## config.mk

```make
export PLATFORM = ihp-sg13g2
export DESIGN_NAME = regfile_wb_arbiter
export DESIGN_NICKNAME = d
export VERILOG_FILES = /design/src/rtl/regfile_wb_arbiter.sv
export SDC_FILE = /design/constraint.sdc
export NUM_CORES = 1
export LEC_CHECK = 0
export ABC_AREA = 1
export BUFFER_PORTS_ARGS = -buffer_cell sg13g2_buf_2
export CORE_ASPECT_RATIO = 0.9
export CORE_MARGIN = 20
export CORE_UTILIZATION = 59
export DETAILED_ROUTE_END_ITERATION = 6
export PLACE_DENSITY = 0.94
export SYNTH_ARGS = -nofsm -noshare
export SYNTH_HDL_FRONTEND = slang
export SYNTH_SLANG_ARGS = --single-unit
```

## constraint.sdc

```tcl
create_clock -name clk -period 2.6 [get_ports clk]
set_clock_uncertainty 0.2 [all_clocks]
set_input_delay 0.26 -clock clk [delete_from_list [all_inputs] [get_ports clk]]
set_output_delay 0.26 -clock clk [all_outputs]
set_load 0.01 [all_outputs]
```

## src/rtl/regfile_wb_arbiter.sv

```systemverilog
// Register-file writeback arbiter: round-robin ALU/MEM write-port sharing plus
// per-register pending-write scoreboard. Optional forwarding via `WB_BYPASS_EN.
module regfile_wb_arbiter #(
   parameter int BIT_WIDTH = 32,
   parameter int REG_WIDTH = 4,
   parameter int CNT_WIDTH = 2
) (
   input  logic                 clk,
   input  logic                 reset,
   input  logic                 issueEn,
   input  logic [REG_WIDTH-1:0] issueDr,
   output logic                 issueReady,
   input  logic                 aluValid,
   input  logic [REG_WIDTH-1:0] aluDr,
   input  logic [BIT_WIDTH-1:0] aluData,
   output logic                 aluReady,
   input  logic                 memValid,
   input  logic [REG_WIDTH-1:0] memDr,
   input  logic [BIT_WIDTH-1:0] memData,
   output logic                 memReady,
   output logic                 wrtEn,
   output logic [REG_WIDTH-1:0] dr,
   output logic [BIT_WIDTH-1:0] dIn,
   input  logic [REG_WIDTH-1:0] sr1,
   input  logic [REG_WIDTH-1:0] sr2,
   output logic                 hazard,
   output logic                 errSticky
`ifdef WB_BYPASS_EN
   ,
   output logic                 sr1Fwd,
   output logic                 sr2Fwd,
   output logic [BIT_WIDTH-1:0] fwdData
`endif
);

   localparam int REG_SIZE = 1 << REG_WIDTH;
   localparam logic [CNT_WIDTH-1:0] CNT_MAX = '1;

   logic [CNT_WIDTH-1:0] count_q [REG_SIZE];
   logic [CNT_WIDTH-1:0] count_d [REG_SIZE];
   logic [REG_SIZE-1:0]  inc_vec;
   logic [REG_SIZE-1:0]  dec_vec;
   logic                 rr_ptr_q, rr_ptr_d;
   logic                 err_q, err_d;
   logic                 alu_gnt, mem_gnt, issue_acc;

   // Grants are forced low while reset is asserted so the write port is quiet.
   assign alu_gnt = !reset && aluValid && (!memValid || !rr_ptr_q);
   assign mem_gnt = !reset && memValid && (!aluValid ||  rr_ptr_q);

   assign aluReady = alu_gnt;
   assign memReady = mem_gnt;
   assign wrtEn    = alu_gnt | mem_gnt;
   assign dr       = alu_gnt ? aluDr   : (mem_gnt ? memDr   : '0);
   assign dIn      = alu_gnt ? aluData : (mem_gnt ? memData : '0);

   assign issueReady = (count_q[issueDr] != CNT_MAX);
   assign issue_acc  = issueEn && issueReady;
   assign errSticky  = err_q;

   generate
      for (genvar gi = 0; gi < REG_SIZE; gi++) begin : g_sb
         assign inc_vec[gi] = issue_acc && (issueDr == REG_WIDTH'(gi));
         assign dec_vec[gi] = wrtEn && (dr == REG_WIDTH'(gi));
      end
   endgenerate

   always_comb begin
      for (int i = 0; i < REG_SIZE; i++) begin
         count_d[i] = count_q[i];
         if (inc_vec[i] && !dec_vec[i]) begin
            count_d[i] = count_q[i] + 1'b1;
         end else if (dec_vec[i] && !inc_vec[i] && (count_q[i] != '0)) begin
            count_d[i] = count_q[i] - 1'b1;
         end
      end
   end

   always_comb begin
      rr_ptr_d = rr_ptr_q;
      // Only contested cycles move the pointer, and it moves to the loser.
      if (aluValid && memValid) begin
         rr_ptr_d = alu_gnt;
      end
      err_d = err_q | (wrtEn && (count_q[dr] == '0));
   end

   always_ff @(posedge clk or posedge reset) begin
      if (reset) begin
         for (int i = 0; i < REG_SIZE; i++) begin
            count_q[i] <= '0;
         end
         rr_ptr_q <= 1'b0;
         err_q    <= 1'b0;
      end else begin
         for (int i = 0; i < REG_SIZE; i++) begin
            count_q[i] <= count_d[i];
         end
         rr_ptr_q <= rr_ptr_d;
         err_q    <= err_d;
      end
   end

`ifdef WB_BYPASS_EN
   // A source is forwardable when the write being granted retires its last pending write.
   assign sr1Fwd  = wrtEn && (dr == sr1) && (count_q[sr1] == CNT_WIDTH'(1));
   assign sr2Fwd  = wrtEn && (dr == sr2) && (count_q[sr2] == CNT_WIDTH'(1));
   assign fwdData = dIn;
   assign hazard  = ((count_q[sr1] != '0) && !sr1Fwd) || ((count_q[sr2] != '0) && !sr2Fwd);
`else
   assign hazard  = (count_q[sr1] != '0) || (count_q[sr2] != '0);
`endif

endmodule

```

## ihp-sg13g2_excerpts/config.mk

```make
# From ihp-sg13g2/config.mk (excerpt)
# A value set with ?= is a default, which the design's own settings replace.
export DONT_USE_CELLS += \
sg13g2_lgcp_1 \
sg13g2_sighold \
sg13g2_slgcp_1 \
sg13g2_dfrbp_2
export MIN_ROUTING_LAYER    ?= Metal2
export MAX_ROUTING_LAYER    ?= Metal5
```

## ihp-sg13g2_excerpts/tech.lef

```lef
# From ihp-sg13g2/lef/sg13g2_tech.lef (excerpt)
LAYER Metal1
  TYPE ROUTING ;
  DIRECTION HORIZONTAL ;
  PITCH 0.42 ;
  WIDTH 0.16 ;
END Metal1
LAYER Metal2
  TYPE ROUTING ;
  DIRECTION VERTICAL ;
  PITCH 0.48 ;
  WIDTH 0.20 ;
END Metal2
LAYER Metal3
  TYPE ROUTING ;
  DIRECTION HORIZONTAL ;
  PITCH 0.42 ;
  WIDTH 0.20 ;
END Metal3
LAYER Metal4
  TYPE ROUTING ;
  DIRECTION VERTICAL ;
  PITCH 0.48 ;
  WIDTH 0.20 ;
END Metal4
LAYER Metal5
  TYPE ROUTING ;
  DIRECTION HORIZONTAL ;
  PITCH 0.42 ;
  WIDTH 0.20 ;
END Metal5
# From ihp-sg13g2/lef/sg13g2_stdcell.lef (excerpt)
SITE CoreSite
  CLASS CORE ;
  SIZE 0.48 BY 3.78 ;
END CoreSite
```

## ihp-sg13g2_excerpts/setRC.tcl

```tcl
# From ihp-sg13g2/setRC.tcl (excerpt)
# Resistance in kohm and capacitance in pF, per um of wire. Final timing uses extracted values instead.
set_layer_rc -layer Metal2 -resistance 2.53519E-03 -capacitance 1.69121E-04
set_layer_rc -layer Metal3 -resistance 1.54329E-03 -capacitance 1.82832E-04
set_layer_rc -layer Metal4 -resistance 6.31424E-04 -capacitance 1.66454E-04
set_layer_rc -layer Metal5 -resistance 6.84051E-04 -capacitance 8.57431E-05
set_wire_rc -signal -resistance 2.07259E-03 -capacitance 1.73072E-04
set_wire_rc -clock -resistance 2.48603E-03 -capacitance 1.44812E-04
```

## ihp-sg13g2_excerpts/cells.lib

```liberty
/* An excerpt, not the whole library; the values are those that the flow read. It holds, for a
   selection of cell families, the type with the most instances after synthesis (run 1). It also
   covers part of the worst setup path after layout (run 1). Delay tables are given for some arcs of
   that path, cut to the rows and columns near its slews and loads. Where several tables fit an
   arc's edges, the slowest sets its delay; tables that set no delay on this path are left out.
   Everything else is left out. */
/* ihp-sg13g2/lib/sg13g2_stdcell_typ_1p20V_25C.lib */
library (sg13g2_stdcell_typ_1p20V_25C) {
  delay_model : table_lookup;
  capacitive_load_unit (1,pf);
  leakage_power_unit : "1pW";
  time_unit : "1ns";
  voltage_unit : "1V";
  nom_temperature : 25;
  nom_voltage : 1.2;
  operating_conditions (sg13g2_stdcell_typ_1p20V_25C) {
    process : 1;
    temperature : 25;
    voltage : 1.2;
  }
  lu_table_template (TIMING_DELAY_7x7ds1) {
    variable_1 : input_net_transition;
    variable_2 : total_output_net_capacitance;
  }
  cell (sg13g2_buf_2) {
    area : 9.072;
    pin (X) {
      direction : "output";
      function : "A";
      max_capacitance : 0.6;
      timing () {
        related_pin : "A";
        timing_sense : positive_unate;
        timing_type : combinational;
        cell_rise (TIMING_DELAY_7x7ds1) {
          index_1 ("0.0186, 0.0966, 0.174, 0.3294");
          index_2 ("0.001, 0.0468");
          values ( \
            "0.0560683, 0.126202", \
            "0.0935084, 0.164723", \
            "0.117733, 0.190429", \
            "0.152792, 0.229717" \
          );
        }
      }
    }
    pin (A) {
      direction : "input";
      capacitance : 0.00261926;
    }
  }
  cell (sg13g2_dfrbpq_1) {
    area : 48.9888;
    pin (Q) {
      direction : "output";
      function : "IQ";
      max_capacitance : 0.3;
      timing () {
        related_pin : "CLK";
        timing_sense : non_unate;
        timing_type : rising_edge;
        cell_fall (TIMING_DELAY_7x7ds1) {
          index_1 ("0.0186, 0.0966");
          index_2 ("0.001, 0.0234, 0.039");
          values ( \
            "0.154285, 0.209118, 0.243731", \
            "0.191894, 0.246853, 0.281603" \
          );
        }
      }
    }
    pin (CLK) {
      direction : "input";
      capacitance : 0.00276968;
    }
    pin (D) {
      direction : "input";
      capacitance : 0.00141962;
    }
    pin (RESET_B) {
      direction : "input";
      capacitance : 0.00508666;
    }
    ff (IQ,IQN) {
      clear : "RESET_B'";
      clocked_on : "CLK";
      next_state : "D";
    }
  }
  cell (sg13g2_inv_1) {
    area : 5.4432;
    cell_leakage_power : 63.0032;
    pin (Y) {
      direction : "output";
      function : "!(A)";
      max_capacitance : 0.3;
      timing () {
        related_pin : "A";
        timing_sense : negative_unate;
        timing_type : combinational;
        cell_fall (TIMING_DELAY_7x7ds1) {
          index_1 ("0.0186, 0.0966");
          index_2 ("0.001, 0.0234");
          values ( \
            "0.0198838, 0.0721482", \
            "0.0396842, 0.11785" \
          );
        }
      }
    }
    pin (A) {
      direction : "input";
      capacitance : 0.00286745;
    }
  }
  cell (sg13g2_nand2_1) {
    area : 7.2576;
    cell_leakage_power : 81.2456;
    pin (Y) {
      direction : "output";
      function : "!(A*B)";
      max_capacitance : 0.3;
      timing () {
        related_pin : "A";
        timing_sense : negative_unate;
        timing_type : combinational;
        cell_rise (TIMING_DELAY_7x7ds1) {
          index_1 ("0.0186, 0.0966");
          index_2 ("0.001, 0.0234");
          values ( \
            "0.022718, 0.0868603", \
            "0.0437056, 0.129513" \
          );
        }
      }
    }
    pin (A) {
      direction : "input";
      capacitance : 0.00288593;
    }
    pin (B) {
      direction : "input";
      capacitance : 0.00297812;
    }
  }
  cell (sg13g2_nor2_1) {
    area : 7.2576;
    cell_leakage_power : 82.9235;
    pin (Y) {
      direction : "output";
      function : "!(A+B)";
      max_capacitance : 0.3;
    }
    pin (A) {
      direction : "input";
      capacitance : 0.00304068;
    }
    pin (B) {
      direction : "input";
      capacitance : 0.00291906;
    }
  }
  cell (sg13g2_nor3_2) {
    area : 16.3296;
    pin (Y) {
      direction : "output";
      function : "!(A+B+C)";
      max_capacitance : 0.6;
      timing () {
        related_pin : "C";
        timing_sense : negative_unate;
        timing_type : combinational;
        cell_rise (TIMING_DELAY_7x7ds1) {
          index_1 ("0.0186, 0.0966, 0.174");
          index_2 ("0.001, 0.0468");
          values ( \
            "0.0462979, 0.253526", \
            "0.0695274, 0.282839", \
            "0.0837911, 0.313448" \
          );
        }
      }
    }
    pin (A) {
      direction : "input";
      capacitance : 0.00575969;
    }
    pin (B) {
      direction : "input";
      capacitance : 0.0057518;
    }
    pin (C) {
      direction : "input";
      capacitance : 0.00557185;
    }
  }
  cell (sg13g2_o21ai_1) {
    area : 9.072;
    cell_leakage_power : 126.64;
    pin (Y) {
      direction : "output";
      function : "!((A1+A2)*B1)";
      max_capacitance : 0.3;
      timing () {
        related_pin : "B1";
        timing_sense : negative_unate;
        timing_type : combinational;
        when : "(!A1 * A2)";
        cell_rise (TIMING_DELAY_7x7ds1) {
          index_1 ("0.0186, 0.0966");
          index_2 ("0.001, 0.0234, 0.039");
          values ( \
            "0.0262113, 0.103863, 0.156151", \
            "0.049992, 0.147256, 0.200681" \
          );
        }
      }
    }
    pin (A1) {
      direction : "input";
      capacitance : 0.00337155;
    }
    pin (A2) {
      direction : "input";
      capacitance : 0.0033406;
    }
    pin (B1) {
      direction : "input";
      capacitance : 0.00320963;
    }
  }
}
```

== After elaboration in Yosys (flattened, before gate mapping) ==
Index checks and enable logic that the tools add are counted.
W data, S select, Z words.

* Bits in writable memories: 0
* Output and inout port bits: 42
* Logic and storage cells: 302
* Memories: 0
* ROM bits: 0
* Bits in latches: 0
* Bits in registers: 34
* Input port bits: 89

* Multiplexer cells: 48
* Div/mod/pow operators: 0
* Multipliers: 0
* Reductions and logical operators: 163
* Magnitude comparators: 4
* Bitwise operators: 6
* Add/subtract/negate cells: 32
* Equality and inequality tests: 31
* Shifts and indexed selects: 0

{| class="wikitable"
|+ Operator list
! operator !! count
|-
| $logic_and A1 B1 Y1 || 87
|-
| $mux W2 || 40
|-
| $reduce_bool A2 Y1 || 34
|-
| $eq A4 B4 Y1 const B || 16
|-
| $mux W32 || 2
|-
| $logic_not A1 Y1 || 36
|-
| $add A2 B1 Y2 const B || 16
|-
| $bmux W2 S4 || 4
|-
| $eq A4 B3 Y1 const B || 8
|-
| $sub A2 B1 Y2 const B || 16
|-
| $ge A5 B5 Y1 const B || 4
|-
| $not A4 Y5 || 4
|-
| $eq A4 B2 Y1 const B || 4
|-
| $eq A4 B1 Y1 const B || 2
|-
| $logic_not A4 Y1 || 2
|-
| $mux W4 || 2
|-
| $logic_or A1 B1 Y1 || 3
|-
| $logic_not A2 Y1 || 1
|-
| $ne A2 B2 Y1 const B || 1
|-
| $or A1 B1 Y1 || 2
|}

== Depth between registers and ports, before layout ==
Gate-level depths: netlist (run 1).

* Word-level depth: 12
* Mapped depth: 17
* Gate-level depth less buffers: 15

== Worst setup path before layout (run 1) ==
OpenSTA, ideal clock, no wires.

* Path kind: in2reg
* From: input issueDr[1]
* To: register count_q[14] (netlist bit)
* Slack: 1.071 ns
* Path buffers: 3
* Arrival: 1.211 ns
* Cell stages on the path: 17
* Required time: 2.282 ns
* Cell sequence: buf_8 > nor2_2 > buf_8 > nand2_2 > nand2_2 > nor2_2 > nor2_2 > nor2_2 > nand2_2 > nand2_2 > buf_8 > nand3_1 > nor2_1 > nand2_2 > nand2_1 > nand2_1 > nand2_1

* Word-level cells in the longest chain between the ends: 11
* Elaborated cells between the ends (all ways): 14
* Those cells by class: 2 x eq/ne; 4 x mux; 1 x bitwise; 7 x reduce/logical

{| class="wikitable"
|+ Ends and longest elaborated chain
! item !! line !! text
|-
| start, declared || 11 || <nowiki>input logic [REG_WIDTH-1:0] issueDr,</nowiki>
|-
| $not A4 Y5 (not written as such) || 57 || <nowiki>assign issueReady = (count_q[issueDr] != CNT_MAX);</nowiki>
|-
| $bmux W2 S4 || 57 ||
|-
| $mux W2 (not written as such) (2 in a row) || 57 ||
|-
| $ne A2 B2 Y1 || 57 ||
|-
| $logic_and A1 B1 Y1 || 58 || <nowiki>assign issue_acc = issueEn && issueReady;</nowiki>
|-
| $logic_and A1 B1 Y1 (*) || 63 || <nowiki>assign inc_vec[gi] = issue_acc && (issueDr == REG_WIDTH'(gi));</nowiki>
|-
| $logic_not A1 Y1 || 73 || <nowiki>end else if (dec_vec[i] && !inc_vec[i] && (count_q[i] != '0)) begin</nowiki>
|-
| $logic_and A1 B1 Y1 (2 in a row) || 73 ||
|-
| $reduce_bool A2 Y1 (no source line) || n/a ||
|-
| end signal, assigned by index || 97 || <nowiki>count_q[i] <= count_d[i];</nowiki>
|-
| end, declared || 39 || <nowiki>logic [CNT_WIDTH-1:0] count_q [REG_SIZE];</nowiki>
|}

Every way passes the cells marked *; elsewhere a longest branch is shown, timed or not. The select of a mux whose other input is x is not followed.
A chain may end at the register's enable or synchronous reset.

== Final worst setup path (run 1) ==
* From: register rr_ptr_q
* To: output dIn[15]

* Word-level cells in the longest chain between the ends: 4
* Elaborated cells between the ends (all ways): 7
* Those cells by class: 2 x mux; 5 x reduce/logical

{| class="wikitable"
|+ Ends and longest elaborated chain
! item !! line !! text
|-
| start, declared || 43 || <nowiki>logic rr_ptr_q, rr_ptr_d;</nowiki>
|-
| start signal, assigned || 99 || <nowiki>rr_ptr_q <= rr_ptr_d;</nowiki>
|-
| $logic_or A1 B1 Y1 or $logic_not A1 Y1 (tied branches) || 49, 48 ||
|-
| $logic_and A1 B1 Y1 or $logic_or A1 B1 Y1 (tied branches) || 49, 48 ||
|-
| $mux W32 or $logic_and A1 B1 Y1 (tied branches) || 55, 48 ||
|-
| $mux W32 (*) || 55 || <nowiki>assign dIn = alu_gnt ? aluData : (mem_gnt ? memData : '0);</nowiki>
|-
| end, declared || 23 || <nowiki>output logic [BIT_WIDTH-1:0] dIn,</nowiki>
|}

Every way passes the cells marked *; elsewhere a longest branch is shown, timed or not.

== The excerpt's cells in the synthesized netlist (run 1) ==
{| class="wikitable"
|+ Cells by type
! cell type !! count !! total area (sq um)
|-
| nand2_1 || 179 || 1299.1
|-
| inv_1 || 105 || 571.5
|-
| nor2_1 || 59 || 428.2
|-
| o21ai_1 || 57 || 517.1
|-
| dfrbpq_1 || 34 || 1665.6
|-
| buf_2 || 4 || 36.3
|-
| nor3_2 || 1 || 16.3
|-
| other types (17) || 216 || 2217.1
|-
| all cells || 655 || 6751.3
|}

== Worst setup path after layout (run 1), arc by arc ==
Extracted parasitics: loads include the wires, and delays are computed at the effective capacitance, not at the whole load.

* Path kind: reg2out
* Launch clock arrival: 0.2319 ns

{| class="wikitable"
|+ Arcs
! cell type !! pins !! transitions !! input wire delay (ns) !! input slew (ns) !! load capacitance (pF) !! cell delay (ns) !! arrival at the output (ns)
|-
| dfrbpq_1 || CLK to Q || rise to fall || 0.0000 || 0.0451 || 0.0131 || 0.1965 || 0.4284
|-
| nand2_1 || A to Y || fall to rise || 0.0002 || 0.0484 || 0.0036 || 0.0392 || 0.4679
|-
| inv_1 || A to Y || rise to fall || 0.0000 || 0.0303 || 0.0083 || 0.0411 || 0.5090
|-
| nor3_2 || C to Y || fall to rise || 0.0001 || 0.0329 || 0.0315 || 0.1889 || 0.6980
|-
| buf_2 || A to X || rise to rise || 0.0002 || 0.2241 || 0.0327 || 0.1799 || 0.8781
|-
| buf_1 || A to X || rise to rise || 0.0004 || 0.0802 || 0.0199 || 0.1315 || 1.0100
|-
| buf_1 || A to X || rise to rise || 0.0002 || 0.0889 || 0.0269 || 0.1556 || 1.1658
|-
| buf_1 || A to X || rise to rise || 0.0004 || 0.1160 || 0.0334 || 0.1822 || 1.3484
|-
| buf_1 || A to X || rise to rise || 0.0005 || 0.1418 || 0.0315 || 0.1842 || 1.5331
|-
| nand2_1 || A to Y || rise to fall || 0.0004 || 0.1346 || 0.0070 || 0.0923 || 1.6258
|-
| o21ai_1 || B1 to Y || fall to rise || 0.0001 || 0.0685 || 0.0038 || 0.0527 || 1.6787
|-
| buf_2 || A to X || rise to rise || 0.0000 || 0.0805 || 0.0147 || 0.1069 || 1.7856
|}

* Arrival: 1.7858 ns
* Required time: 2.1400 ns
* Slack: 0.3542 ns

==> flow_metrics.py, run 1 <==
metrics = {
    "hold_path": {
        "hold_path_class": "input pin to flip-flop",
        "worstHoldStart": "memValid",
    },
    "logic_synthesis": {
        "ys_types": 24,
        "synth_warnings": 1,
        "synth_seq_cells": 34,
        "synthesis.area_um2": 6750,
        "netlist_instances": 655,
        "post-synth-top-area-cell": "dfrbpq_1",
        "synth.most_common_cell": "nand2_1",
        "synth.avg_cell_area_um2": 10.3,
        "ys_seq_area_share_pct": 24.7,
        "netlist_top_cells_count": "179 x nand2_1, 105 x inv_1, 63 x nand3_1",
        "synth_top_area_share_pct": 24.7,
        "synth_flop_cell": "dfrbpq_1",
        "synth_fp_nets": 744,
        "synth_area_leaders": "dfrbpq_1 25%, nand2_1 19%, inv_1 8.5%, nand3_1 8.5%, o21ai_1 7.7%",
    },
    "grt": {
        "grt_usage_pct": 12.3,
        "grt_pass1_vias": 4482,
        "antenna_found_initial": 0,
        "grt-ovfl-total": 0,
        "grt_max_degree": 9,
        "grt_first_pass_wirelength_um": 29800,
    },
    "drt": {
        "wirelength_um": 19600,
        "vias": 4887,
        "drt_pre_antenna_iters": 4,
        "wl_per_cell_um": 24.2,
        "drt_iter0_markers": 490,
        "route.detailed.drc": 0,
        "via_per_inst": 6.03,
        "antenna_left": 0,
    },
    "timing": {
        "period_share_pct": 86.4,
        "fmax_mhz": 445,
        "finalCriticalPeriod_ns": 2.25,
        "tns_ns": 0,
        "worst_pin_slew_ns": 0.419,
        "setup_viol": 0,
        "finalMaxSlewViolations": 0,
        "rsz0062_at_grt": "false",
        "drv_fanout": 0,
        "hold_violations": 0,
        "relSlewSlack_pct": 83.3,
    },
    "cts": {
        "numCtsBuffers": 9,
        "clkTransAtPathRegs_ns": 0.05,
        "root_buffer": "buf_4",
        "cts_sinks": 34,
        "cts.repair.resized": 0,
        "ctsLongestPathBuffers": 2,
        "holdBufCountCts": 0,
        "post-cts-setup-buffer-count": 0,
        "worstSkewPairLatency_ns": 0.23,
        "cts_tree": "built",
        "htree_levels": 3,
    },
    "critical_path": {
        "startpoint_type": "flip-flop",
        "crit_type": "flip-flop to output pin",
        "startpoint": "rr_ptr_q",
        "crit_required_ns": 2.14,
        "rr_startpoint": "rr_ptr_q",
        "crit_arrival_ns": 1.79,
        "worstSetupEndpointType": "output pin",
        "path_max_fanout": 8,
    },
    "place": {
        "io_buffers": 130,
        "gp_congestion": 0.504,
        "dp.final_hpwl_um": 16900,
    },
    "cells_and_area": {
        "nNetsFinal": 895,
        "num_antenna_cells": 0,
        "fill_cells": 585,
        "drive_gt1_share_pct": 24.2,
        "fin_util_pct": 72.7,
        "area_growth_pct": 18.9,
    },
    "floorplanning": {
        "fp-row-count": 26,
        "die_area_um2": 21600,
        "num_tap_cells": 0,
        "io_pins": 131,
        "die_w_um": 153,
        "start_util_pct": 61.2,
        "dieHeight_um": 141,
        "core_area_um2": 11000,
    },
    "outcome": {
        "status": "finished clean",
    },
    "power_and_ir_drop": {
        "p_leak_nw": 227,
        "peakVddDrop_uv": 7090,
        "powerDensity_nw_per_um2": 288,
    },
    "job": {
        "maxCapViolations": 0,
    },
}
-- cell families (layout without fill, tap and decap cells) --
family          count (synthesis)  count (layout)  share of synthesized area [%]
buf+inv                       137             292                           14.1
flops                          34              34                           24.7
xor+xnor                        5               5                           1.07
simple gates                  395             395                           48.8
compound gates                 84              84                           11.3
-- metal layers --
layer | vias up | GRT usage (%) | wire length, um
Metal1 | 2378 | - | -
Metal5 | - | 0 | 64
Metal3 | 316 | 15.9 | 6840
Metal4 | 11 | 1.04 | 1970
Metal2 | 2182 | 34.9 | 10700
-- critical path, stage by stage, from the launching register on --
cell and delay [ns]:
dfrbpq_1 0.20, nand2_1 0.04, inv_1 0.04, nor3_2 0.19, buf_2 0.18, buf_1 0.13
buf_1 0.16, buf_1 0.18, buf_1 0.18, nand2_1 0.09, o21ai_1 0.05, buf_2 0.11
-- area by class of cell --
cell class                      count  area, um2  share of cell area (%)
Clock buffer                        9        131                    1.63
Clock inverter                      6       32.7                   0.407
Timing Repair Buffer              164       1430                    17.8
Multi-Input combinational cell    484       4140                    51.5
Sequential cell                    34       1670                    20.8
Inverter                          113        633                    7.89
-- report_power, final --
part,internal (W),switching (W)
clock network,0.000134,0.000138
logic,0.000335,0.000515
registers,0.00101,0.000178
total,0.00148,0.000831
-- path summary, 6_finish.rpt --
check / end / slack, ns / cells past startpoint
setup / recovery: dIn[15] / 0.35 / 11
hold / removal: rr_ptr_q / 0.05 / 3
setup reg to reg: count_q[10] / 0.65 / 14
hold reg to reg: errSticky / 0.11 / 1
max in group asynchronous: count_q[11] / 1.35 / 5
min in group asynchronous: rr_ptr_q / 0.13 / 2
-- registers in the layout, summed over array words and instances, names as in the netlist --
register / cells
rr_ptr_q: 1
errSticky: 1
count_q: 32
-- cells in the final DEF, fill, tap and decap left out, types with 19 or more instances in the layout --
cell type / count
a21oi_1: 25
nor2_2: 19
inv_1: 111
o21ai_1: 57
nand2_1: 179
dfrbpq_1: 34
nand3_1: 63
nor2_1: 59
buf_1: 33
nand2_2: 25
buf_2: 131
-- metrics by stage --
| step | area (um2) | setup WS [ns] | total power (W) | instances | hold slack (ns) |
|---|---|---|---|---|---|
| 3_5_place_dp | 7860 | 0.456 | 0.00202 | 795 | 0.0977 |
| 5_1_grt | 8030 | 0.152 | 0.00244 | 810 | 0.0486 |
| 4_1_cts | 8030 | 0.375 | 0.00229 | 810 | 0.0413 |
| 3_3_place_gp | 7860 | 0.571 | 0.00197 | 795 | 0.0864 |
| 2_1_floorplan | 6750 | 1.07 | 0.00173 | 655 | 0.0768 |
| 6_report | 8030 | 0.354 | 0.00231 | 810 | 0.0515 |
Note: power is estimated with default switching activity, not from simulation.
==> inputs of run 2 (changes only) <==
--- a/config.mk
+++ b/config.mk
@@ -7,11 +7,11 @@
 export LEC_CHECK = 0
 export ABC_AREA = 1
 export BUFFER_PORTS_ARGS = -buffer_cell sg13g2_buf_2
-export CORE_ASPECT_RATIO = 0.9
 export CORE_MARGIN = 20
 export CORE_UTILIZATION = 59
 export DETAILED_ROUTE_END_ITERATION = 6
 export PLACE_DENSITY = 0.94
+export REMOVE_ABC_BUFFERS = 1
 export SYNTH_ARGS = -nofsm -noshare
 export SYNTH_HDL_FRONTEND = slang
 export SYNTH_SLANG_ARGS = --single-unit
==> flow_metrics.py, run 2 (same netlist as run 1, synthesis figures left out) <==
metrics = {
    "timing": {
        "finalMaxSlewViolations": 0,
        "relSlewSlack_pct": 85.4,
        "rsz0062_at_grt": "false",
        "tns_ns": 0,
        "drv_fanout": 0,
        "worst_pin_slew_ns": 0.366,
        "hold_violations": 0,
        "finalCriticalPeriod_ns": 2.06,
        "fmax_mhz": 485,
        "finalWorstSetupSlack_ns": 0.538,
        "period_share_pct": 79.3,
        "setup_viol": 0,
    },
    "hold_path": {
        "min_to": "rr_ptr_q",
        "whs_path_depth": 3,
        "worstHoldStart": "memValid",
        "hold_path_class": "input pin to flip-flop",
    },
    "critical_path": {
        "rrSetupSlack_ns": 0.67,
        "path_max_fanout": 8,
        "rr_startpoint": "rr_ptr_q",
        "critical-path-max-stage-delay_ns": 0.21,
        "startpoint_type": "input pin",
        "cp_num_buf_inv": 5,
        "crit_arrival_ns": 1.60,
        "worstSetupEndpointType": "output pin",
        "crit_type": "input pin to output pin",
        "r2r-end": "errSticky",
        "crit_required_ns": 2.14,
        "path_delay_family": "buffers and inverters",
        "crit_slowest_cell": "buf_1",
        "crit_path_cell_trace": "buf_2 > buf_1 > nor2_2 > buf_1 > nand2_1 > nand2_1 > nor2_1 > nor2_1 > nor2_1 > nand2_2 > nand2_2 > buf_1 > buf_2",
        "startpoint": "issueDr[0]",
        "reg2reg_depth": 14,
    },
    "drt": {
        "dr_wl_metal4_um": 1500,
        "wirelength_um": 18700,
        "antenna_left": 0,
        "drt_pre_antenna_iters": 5,
        "vias": 4720,
        "drt_iter0_markers": 432,
        "wl_metal2_um": 8670,
        "wl_per_cell_um": 23.3,
        "route.detailed.drc": 0,
        "via_per_inst": 5.86,
        "wl_metal3_um": 8510,
    },
    "cells_and_area": {
        "final_common_cell": "nand2_1",
        "nNetsFinal": 890,
        "largest_reg_flops": 32,
        "num_antenna_cells": 0,
        "layout_common_cells": "179 x nand2_1, 132 x buf_2, 111 x inv_1",
        "regMostFlops": "count_q",
        "design_area_um2": 7990,
        "area_growth_pct": 18.4,
        "multiInputGateArea_um2": 4140,
        "fill_cells": 546,
        "drive_gt1_share_pct": 24.5,
        "register_area_um2": 1670,
    },
    "place": {
        "dp.final_hpwl_um": 16100,
        "io_buffers": 130,
        "pre_cts_ws_ns": 0.397,
        "gp_congestion": 0.651,
        "dpl_cell_area_um2": 7830,
    },
    "power_and_ir_drop": {
        "p_leak_nw": 224,
        "peakVddDrop_uv": 3490,
        "powerDensity_nw_per_um2": 289,
    },
    "grt": {
        "grt_max_degree": 9,
        "antenna_found_initial": 0,
        "grt-ovfl-total": 0,
        "grt_pass1_vias": 4480,
        "grt_usage_pct": 11.8,
        "grt_first_pass_wirelength_um": 28900,
    },
    "cts": {
        "clkTransAtPathRegs_ns": 0.05,
        "cts_sinks": 34,
        "worstSkewPairLatency_ns": 0.23,
        "cts_tree": "built",
        "ctsLongestPathBuffers": 2,
        "root_buffer": "buf_4",
        "numCtsBuffers": 9,
        "htree_levels": 3,
        "holdBufCountCts": 0,
        "cts.repair.resized": 0,
        "post-cts-setup-buffer-count": 0,
    },
    "floorplanning": {
        "start_util_pct": 62.1,
        "num_tap_cells": 0,
        "die_area_um2": 21600,
        "die_w_um": 147,
        "core_area_um2": 10900,
        "fp-row-count": 27,
        "dieHeight_um": 147,
        "io_pins": 131,
    },
    "outcome": {
        "status": "finished clean",
    },
    "job": {
        "maxCapViolations": 0,
    },
}
-- run 2: report_power, final --
part	switching, W	internal, W
clock network	0.000138	0.000134
registers	0.000185	0.00101
logic	0.000511	0.000334
total	0.000834	0.00148
-- run 2: layout make-up --
class	instances	share of cell area (%)
clock inverters	6	0.409
repair buffers	159	17.4
clock buffers	9	1.63
inverters	113	7.92
multi-input cells	484	51.7
flip-flops and latches	34	20.8
-- run 2: metal layers --
layer | global-route usage (%) | part of all wire, % | vias up
Metal5 | 0 | 0.27 | -
Metal4 | 0.774 | 8.0 | 9
Metal3 | 19.0 | 45 | 284
Metal2 | 28.6 | 46 | 2061
Metal1 | - | - | 2366
-- run 2: worst max path at each step --
stage / endpoint / depth (start not counted)
floorplan: count_q[1] / 12
global placement: count_q[30] / 17
detailed placement: count_q[28] / 18
CTS: issueReady / 13
global route: count_q[28] / 18
finish: issueReady / 13
-- run 2: tightest hold or removal path: cells and delay by family --
kind                   cells  cell delay [ns]
buffers and inverters      2             0.10
AOI/OAI and AO/OA          1             0.06
-- run 2: metrics by stage --
| step | total power, W | hold WS, ns | std cells | utilization, % |
|---|---|---|---|---|
| floorplan | 0.00170 | 0.0768 | 631 | - |
| global placement | 0.00196 | 0.0768 | 790 | 72.0 |
| detailed placement | 0.00202 | 0.0768 | 790 | 72.0 |
| CTS | 0.00229 | 0.0169 | 805 | 73.5 |
| global route | 0.00244 | 0.0201 | 805 | 73.5 |
| finish | 0.00231 | 0.0249 | 805 | 73.5 |
